## src/rtl/data_path_muxs_pkg.sv

```systemverilog
// -----------------------------------------------------------------------------
// data_path_muxs_pkg
// Select encodings for the datapath muxes driven by the hazard unit.
// Only the PC-source select lives here; other mux selects belong to their
// own owners.
// -----------------------------------------------------------------------------
package data_path_muxs_pkg;

    localparam int PCSRC_W = 3;

    localparam logic [PCSRC_W-1:0] SEL_LOAD_NXT_INSTR     = 3'd0; // PC + 4
    localparam logic [PCSRC_W-1:0] SEL_LOAD_JMP_ADDR      = 3'd1; // J/JAL target from IF/ID
    localparam logic [PCSRC_W-1:0] SEL_LOAD_JR_ADDR       = 3'd2; // JR register value
    localparam logic [PCSRC_W-1:0] SEL_LOAD_NXT_PC_EX_MEM = 3'd3; // corrected PC after mispredict

endpackage

```

## src/rtl/hazard_pkg.sv

```systemverilog
// -----------------------------------------------------------------------------
// hazard_pkg
// Shared types and helpers for hazard_ctrl_unit: the debug FSM state enum,
// the load-use counter width and the latch-count helper.
// -----------------------------------------------------------------------------
package hazard_pkg;

    typedef enum logic [2:0] {
        RUN     = 3'd0,
        IWAIT   = 3'd1,
        DWAIT   = 3'd2,
        LDSTALL = 3'd3,
        HALTED  = 3'd4
    } hazard_state_t;

    // Load-use counter holds up to LOAD_USE_CYC-1 (max 6).
    localparam int LD_CNT_W = 3;

    // Pipeline with N stages has N-1 inter-stage latches.
    function automatic int num_latch(input int num_stages);
        return num_stages - 1;
    endfunction

endpackage

```

## src/rtl/hazard_ctrl_unit_sat_counter.sv

```systemverilog
// -----------------------------------------------------------------------------
// sat_counter
// W-bit up counter that sticks at all ones. Asynchronous active-high clear.
// Ports:
//   CLK  - clock, rising edge
//   RST  - asynchronous active-high clear
//   inc  - count enable for this cycle
//   cnt  - current count
// -----------------------------------------------------------------------------
module sat_counter #(
    parameter int W = 32
) (
    input  logic         CLK,
    input  logic         RST,
    input  logic         inc,
    output logic [W-1:0] cnt
);

    logic [W-1:0] cnt_q;
    logic [W-1:0] cnt_d;

    always_comb begin
        cnt_d = cnt_q;
        if (inc && (cnt_q != '1))
            cnt_d = cnt_q + W'(1);
    end

    always_ff @(posedge CLK or posedge RST) begin
        if (RST) cnt_q <= '0;
        else     cnt_q <= cnt_d;
    end

    assign cnt = cnt_q;

endmodule

```

## src/rtl/hazard_ctrl_unit.sv

```systemverilog
// -----------------------------------------------------------------------------
// hazard_ctrl_unit
// Hazard controller for an N-stage pipelined MIPS core. Produces per-latch
// enable/flush vectors, the PC-source select and the PC enable from cache
// handshakes, branch/jump decode and a load-use detector.
//
// Optional build macro: HAZARD_PERF_EN
//   defined   -> stall_cycles / flush_events are saturating perf counters
//   undefined -> both outputs tied to 0, no counter flops
//
// Ports:
//   CLK, RST                     clock, async active-high reset
//   ihit, dhit                   fetch / data access complete
//   dmemREN, dmemWEN             data access pending in MEM
//   halt_wb                      HALT reached WB (sets sticky halt)
//   br_mispredict                branch in latch BR_STAGE resolved wrong
//   jmp_id, jr_id                J/JAL or JR sitting in IF/ID
//   rs_id, rt_id, uses_rs_id,
//   uses_rt_id                   IF/ID source operands
//   load_ex, dest_ex             load and its destination in ID/EX
//   enable, flush                per-latch write enable / sync clear (0=IF/ID)
//   enable_pc                    PC write enable
//   PCSrc                        PC mux select (data_path_muxs_pkg)
//   state                        registered debug state
//   stall_cycles, flush_events   perf counters
// -----------------------------------------------------------------------------
module hazard_ctrl_unit
    import hazard_pkg::*;
    import data_path_muxs_pkg::*;
#(
    parameter int NUM_STAGES   = 5,
    parameter int BR_STAGE     = 3,
    parameter int LOAD_USE_CYC = 1,
    parameter int REG_AW       = 5,
    parameter int PERF_W       = 32
) (
    input  logic                                CLK,
    input  logic                                RST,
    input  logic                                ihit,
    input  logic                                dhit,
    input  logic                                dmemREN,
    input  logic                                dmemWEN,
    input  logic                                halt_wb,
    input  logic                                br_mispredict,
    input  logic                                jmp_id,
    input  logic                                jr_id,
    input  logic [REG_AW-1:0]                   rs_id,
    input  logic [REG_AW-1:0]                   rt_id,
    input  logic                                uses_rs_id,
    input  logic                                uses_rt_id,
    input  logic                                load_ex,
    input  logic [REG_AW-1:0]                   dest_ex,
    output logic [num_latch(NUM_STAGES)-1:0]    enable,
    output logic [num_latch(NUM_STAGES)-1:0]    flush,
    output logic                                enable_pc,
    output logic [PCSRC_W-1:0]                  PCSrc,
    output hazard_state_t                       state,
    output logic [PERF_W-1:0]                   stall_cycles,
    output logic [PERF_W-1:0]                   flush_events
);

    localparam int NUM_LATCH = num_latch(NUM_STAGES);
    localparam logic [LD_CNT_W-1:0] LD_INIT = LD_CNT_W'(LOAD_USE_CYC - 1);

    logic                halted_q;
    logic [LD_CNT_W-1:0] ld_cnt_q;
    logic [LD_CNT_W-1:0] ld_cnt_d;
    hazard_state_t       state_q;

    logic mem_req;
    logic move;
    logic lu_match;
    logic lu_detect;
    logic lu_stall;
    logic lu_active;

    // A pending data access owns the pipeline: only dhit can advance it,
    // even if ihit is also high.
    assign mem_req = dmemREN | dmemWEN;
    assign move    = !halted_q & (mem_req ? dhit : ihit);

    // Register 0 is hardwired, so a load to $0 never creates a dependency.
    assign lu_match  = load_ex & (dest_ex != '0) &
                       ((uses_rs_id & (rs_id == dest_ex)) |
                        (uses_rt_id & (rt_id == dest_ex)));
    // New detection only when no earlier stall is still counting down.
    assign lu_detect = (ld_cnt_q == '0) & lu_match;
    assign lu_stall  = lu_detect | (ld_cnt_q != '0);
    // A mispredict squashes the consumer, so the stall is moot.
    assign lu_active = lu_stall & !br_mispredict;

    // -------------------------------------------------------------------------
    // Output decode
    // -------------------------------------------------------------------------
    always_comb begin
        enable    = {NUM_LATCH{move}};
        enable_pc = move;
        flush     = '0;
        PCSrc     = SEL_LOAD_NXT_INSTR;
        if (RST) begin
            enable    = '0;
            enable_pc = 1'b0;
            flush     = '1;
        end else if (move) begin
            if (br_mispredict) begin
                for (int i = 0; i < NUM_LATCH; i++)
                    if (i < BR_STAGE) flush[i] = 1'b1;
                PCSrc = SEL_LOAD_NXT_PC_EX_MEM;
            end else if (lu_stall) begin
                // Hold PC and IF/ID, inject a bubble into ID/EX.
                enable_pc = 1'b0;
                enable[0] = 1'b0;
                flush[1]  = 1'b1;
            end else if (jmp_id) begin
                PCSrc    = SEL_LOAD_JMP_ADDR;
                flush[0] = 1'b1;
            end else if (jr_id) begin
                PCSrc    = SEL_LOAD_JR_ADDR;
                flush[0] = 1'b1;
            end
        end
    end

    // -------------------------------------------------------------------------
    // Load-use countdown: only advances on move cycles so memory waits
    // stretch the stall instead of eating it.
    // -------------------------------------------------------------------------
    always_comb begin
        ld_cnt_d = ld_cnt_q;
        if (move) begin
            if (br_mispredict)        ld_cnt_d = '0;
            else if (lu_detect)       ld_cnt_d = LD_INIT;
            else if (ld_cnt_q != '0)  ld_cnt_d = ld_cnt_q - LD_CNT_W'(1);
        end
    end

    // -------------------------------------------------------------------------
    // Sticky halt, load-use counter and debug FSM
    // -------------------------------------------------------------------------
    always_ff @(posedge CLK or posedge RST) begin
        if (RST) begin
            halted_q <= 1'b0;
            ld_cnt_q <= '0;
            state_q  <= RUN;
        end else begin
            halted_q <= halted_q | halt_wb;
            ld_cnt_q <= ld_cnt_d;
            if (halt_wb || halted_q || state_q == HALTED)
                state_q <= HALTED;
            else if (mem_req && !dhit)
                state_q <= DWAIT;
            else if (!ihit)
                state_q <= IWAIT;
            else if (lu_active)
                state_q <= LDSTALL;
            else
                state_q <= RUN;
        end
    end

    assign state = state_q;

    // -------------------------------------------------------------------------
    // Perf counters
    // -------------------------------------------------------------------------
`ifdef HAZARD_PERF_EN
    logic stall_inc;
    logic flush_inc;

    assign stall_inc = (!move & !halted_q) | lu_active;
    assign flush_inc = |flush;

    sat_counter #(.W(PERF_W)) u_stall_cnt (
        .CLK (CLK),
        .RST (RST),
        .inc (stall_inc),
        .cnt (stall_cycles)
    );

    sat_counter #(.W(PERF_W)) u_flush_cnt (
        .CLK (CLK),
        .RST (RST),
        .inc (flush_inc),
        .cnt (flush_events)
    );
`else
    assign stall_cycles = '0;
    assign flush_events = '0;
`endif

endmodule

```

## config.mk

```make
export PLATFORM = asap7
export DESIGN_NAME = hazard_ctrl_unit
export DESIGN_NICKNAME = d
export VERILOG_FILES = /design/src/rtl/data_path_muxs_pkg.sv /design/src/rtl/hazard_pkg.sv /design/src/rtl/hazard_ctrl_unit_sat_counter.sv /design/src/rtl/hazard_ctrl_unit.sv
export SDC_FILE = /design/constraint.sdc
export NUM_CORES = 1
export LEC_CHECK = 0
export ABC_AREA = 1
export ABC_CLOCK_PERIOD_IN_PS = 529
export BUFFER_PORTS_ARGS = -buffer_cell BUFx2_ASAP7_75t_R
export CAP_MARGIN = 20
export CORE_MARGIN = 1
export CORE_UTILIZATION = 45
export CORNER = WC
export CTS_CLUSTER_DIAMETER = 20
export CTS_CLUSTER_SIZE = 24
export DETAILED_ROUTE_END_ITERATION = 16
export GPL_TIMING_DRIVEN = 1
export PLACE_DENSITY = 0.87
export SLEW_MARGIN = 0
export SYNTH_ARGS = -nofsm -noshare
export SYNTH_HDL_FRONTEND = slang
export SYNTH_HIERARCHICAL = 1
export SYNTH_MINIMUM_KEEP_SIZE = 0
export SYNTH_SLANG_ARGS = --single-unit
```

## constraint.sdc

```tcl
# times in ps, capacitances in fF
create_clock -name CLK -period 529 [get_ports CLK]
set_input_delay 52.9 -clock CLK [delete_from_list [all_inputs] [get_ports CLK]]
set_output_delay 52.9 -clock CLK [all_outputs]
set_load 1 [all_outputs]
```

Word-level counts from Yosys, hierarchy flattened. Cells that the tools add are included.

Output and inout port bits: 79. Register bits after elaboration: 7.

Add/sub/neg operators: 1. Equality and inequality tests: 3. Reduce and logical (&&, ||, !) cells: 11. Mux-type cells: 28. Bitwise gates (word level): 11.

Operator list (count): 3-bit two-way mux (7); 2-bit two-way mux (10); 1-bit two-way mux (11); 5-bit == test (2); 1-bit bitwise AND (7); 3-bit nonzero test (2); 5-bit nonzero test (1); 1-bit bitwise OR (4); 3-bit == test, second input constant (1); 1-bit logical NOT (3); 3-bit logical NOT (1); 3-bit by 1-bit subtractor with 3-bit output, second input constant (1); 1-bit logical OR (2); 2-bit AND reduction (1); 1-bit logical AND (1).

Logic depth before layout (Yosys ltp).
Depth in word-level cells: 11. Depth in mapped cells: 9. Gate-level depth less buffers: 9.

Least setup slack after synthesis. No wires, ideal clock.

Path type: input-to-output. Start: in rt_id[0]. End: out enable[0]. Stages on the path: 9. Arrival: 304.1 ps. Path slack: 172.0 ps. Required time: 476.1 ps. Cells stage by stage: XNOR2x1 -> NAND2x2 -> NOR2x2 -> NAND2x1 -> AOI21x1 -> NOR2x2 -> NAND2x1 -> NAND2x1 -> BUFx2.

Word-level cells in the longest chain between the ends: 10.

RTL lines: start, declared (line hazard_ctrl_unit.sv:48) `input logic [REG_AW-1:0] rt_id,`; 5-bit == test (line hazard_ctrl_unit.sv:85) `(uses_rt_id & (rt_id == dest_ex)));`; 1-bit bitwise AND (line hazard_ctrl_unit.sv:85); 1-bit bitwise OR (line hazard_ctrl_unit.sv:84) `((uses_rs_id & (rs_id == dest_ex)) |`; 1-bit bitwise AND (line hazard_ctrl_unit.sv:83) `assign lu_match = load_ex & (dest_ex != '0) &`; 1-bit bitwise AND (line hazard_ctrl_unit.sv:87) `assign lu_detect = (ld_cnt_q == '0) & lu_match;`; 1-bit bitwise OR (line hazard_ctrl_unit.sv:88) `assign lu_stall = lu_detect | (ld_cnt_q != '0);`; 1-bit two-way mux (4 in a row); end, declared (line hazard_ctrl_unit.sv:53) `output logic [num_latch(NUM_STAGES)-1:0] enable,`.

No other way between the ends.

Final worst setup path.
Start: reg halted_q. End: out flush[0].

Word-level cells in the longest chain between the ends: 4.

RTL lines: start, declared (line hazard_ctrl_unit.sv:65) `logic halted_q;`; start signal, assigned (line hazard_ctrl_unit.sv:146) `halted_q <= halted_q | halt_wb;`; 1-bit logical NOT (line hazard_ctrl_unit.sv:80) `assign move = !halted_q & (mem_req ? dhit : ihit);`; 1-bit bitwise AND (line hazard_ctrl_unit.sv:80); 3-bit two-way mux (line hazard_ctrl_unit.sv:104) `end else if (move) begin`; 3-bit two-way mux (line hazard_ctrl_unit.sv:100) `if (RST) begin`; end, declared (line hazard_ctrl_unit.sv:54) `output logic [num_latch(NUM_STAGES)-1:0] flush,`.

No other way between the ends.

==> impl_metrics.json <==
{
  "cp_cell_sequence": "INVx1, OR3x1, NOR2x2, NAND2x2, AND2x2, OAI21x1, BUFx2",
  "ys_types": 23,
  "seq_area_frac_synth_pct": 15.1,
  "fmax_mhz": 2190,
  "core_area_um2": 36.9,
  "final_hold_viol_count": 0,
  "drtAntennaViolNets": 0,
  "crit_slowest_cell": "DFFASRHQNx1",
  "yosysTopAreaCellShare_pct": 29.0,
  "critPathKind": "reg2out",
  "cp_max_fo": 5,
  "cts-htree-levels": 1,
  "clk_latency_ps": 55,
  "grt_remaining_overflow": 0,
  "grtUsageTotal_pct": 5.70,
  "grt_first_pass_wirelength_um": 478,
  "die_h_um": 8.25,
  "via_count": 1161,
  "synth_warnings": 32,
  "gp_congestion": 0.495,
  "dp_slack_ps": 100,
  "drv_cap": 0,
  "worstPathRequired_ps": 476,
  "multi_input_area_um2": 8.73,
  "avgSynthCellArea_um2": 0.102,
  "cp-startpoint": "halted_q$_DFF_PP0_",
  "die_w_um": 8.25,
  "diodes": 0,
  "setup_ws_ps": 72.4,
  "min_path_type": "in2async",
  "drv_slew": 0,
  "syn_to_final_growth_pct": 13.8,
  "postCtsSetupBuffers": 0,
  "firstDrtPassIters": 1,
  "path_buf_inv": 2,
  "first_global_vias": 1273,
  "wl_um": 304,
  "fp.dieArea_um2": 68.1,
  "postLayoutCoreUtil_pct": 54.3,
  "initial_core_util_pct": 47.7,
  "cts_tree": "built",
  "cts_made_buffers": 3,
  "hold_buffers": 0,
  "drcViolationCount": 0,
  "drive_above_1_share_pct": 32.3,
  "critical_path.top_delay_family": "simple AND/OR/NAND/NOR gates",
  "grt_max_degree": 10,
  "status": "complete, no violations",
  "fp-row-count": 22,
  "netlist_area_um2": 17.6,
  "skew_ps": 3.80,
  "setup_viol": 0,
  "cts.clk_slew.worst_paths_ps": 23,
  "leakagePower_nw": 178,
  "first_iter_violations": 0,
  "regArea_um2": 2.65,
  "final_nets": 246,
  "slew_headroom_pct": 63.1,
  "io_pins": 107,
  "ys_seq_elements": 7,
  "cpPeakStageDelay_ps": 85,
  "root_buffer": "BUFx2",
  "num-fill-cells": 224,
  "dp.final_hpwl_um": 296,
  "tightest_slew_ps": 118,
  "min_period_over_period_pct": 86.3,
  "clkSinkCount": 7,
  "cts_buffer_depth": 2,
  "powerDensity_mw_per_mm2": 2180,
  "min_period_ps": 457,
  "via_per_inst": 4.45,
  "worstReg2RegStart": "ld_cnt_q[2]$_DFFE_PP0P_",
  "rsz0062_at_grt": "no",
  "fin_setup_tns_ps": 0,
  "portBuffers": 41,
  "arrival_ps": 404,
  "postSynthCellCount": 173,
  "synth_area_leaders": "BUFx2 (29%), DFFASRHQNx1 (15%), OAI21x1 (6.0%), NAND2x1 (5.5%), XOR2x2 (5.5%)",
  "p_total_uw": 43.7,
  "peakVddDrop_v": 0.000704,
  "postCtsResizedCells": 0,
  "yosysTopAreaCell": "BUFx2",
  "cp-end-kind": "output port",
  "wl_per_cell_um": 1.16,
  "crit_path_start_kind": "flop"
}
## cells in the final DEF (no fill, tap or decap), drive strengths merged
cell type  count
TIELO         65
BUF           45
INV           21
NAND2         16
NOR2          12
XNOR2         10
OAI21          9
DFFASRHQN      7
TIEHI          7
XOR2           6
AOI21          5
AND3           3
NOR3           3
OR3            2
OA21           2
AND2           2
NAND3          1
OR2            1
## synthesized netlist by cell type
master / count
DFFASRHQNx1: 7
XNOR2x2: 5
NAND2x2: 5
BUFx3: 1
OA21x2: 2
AND2x2: 2
AOI21x1: 5
NOR2x2: 3
OAI21x1: 9
NAND2x1: 11
INVx1: 20
NAND3x1: 1
OR2x2: 1
AND3x1: 3
INVx2: 1
OR3x1: 2
BUFx2: 70
TIELOx1: 1
XOR2x2: 6
NOR2x1: 9
TIEHIx1: 1
XNOR2x1: 5
NOR3x1: 3
## flip-flops by register name, summed over array words and instances, names as in the netlist
| name | flops |
|---|---|
| halted_q | 1 |
| ld_cnt_q | 3 |
| state | 3 |
## final timing paths
check                                           to  cells past startpoint  slack, ps
setup reg to reg           ld_cnt_q[0]$_DFFE_PP0P_                      6        202
hold / removal             ld_cnt_q[2]$_DFFE_PP0P_                      2         31
min in group CLK                state[1]$_DFF_PP0_                      3         33
hold reg to reg            ld_cnt_q[2]$_DFFE_PP0P_                      1         83
setup / recovery                          flush[0]                      7         72
max in group asynchronous  ld_cnt_q[0]$_DFFE_PP0P_                      2        463
## logic make-up after synthesis
family / after synthesis / share of synthesized area (%)
buf+inv: 92 / 34.8
compound gates: 16 / 10.4
simple gates: 40 / 24.2
flops: 7 / 15.1
xor+xnor: 16 / 15.0
other cells: 2 / 0.497
## through the flow
stage	std cells	instance area [um2]	hold WS [ps]
floorplan	243	20.7	53.8
global placement	257	19.7	82.0
detailed placement	257	19.7	83.0
CTS	261	20.0	32.0
global route	261	20.0	33.7
finish	261	20.0	30.8
## layer usage
layer | vias up | GRT usage [%] | routed length, um
M4 | 62 | 4.98 | 56
M7 | - | 0 | 0
M3 | 127 | 11.1 | 134
M5 | 0 | 4.45 | 39
M1 | 458 | - | -
M6 | 0 | 0 | 0
M2 | 514 | 7.90 | 73
## cell type report
type,instances,share of cell area (%)
clock buffers,4,1.46
inverters,21,4.66
multi-input cells,72,43.6
flip-flops and latches,7,13.2
well taps,44,6.40
tie cells,72,15.7
repair buffers,41,14.9
## power breakdown
group / switching (mW) / total [mW] / internal (mW)
registers: 0.000694 / 0.0107 / 0.0100
clock network: 0.00429 / 0.0102 / 0.00590
logic: 0.0131 / 0.0228 / 0.00953
total: 0.0181 / 0.0437 / 0.0255
Power figures use the tool's default switching activity.
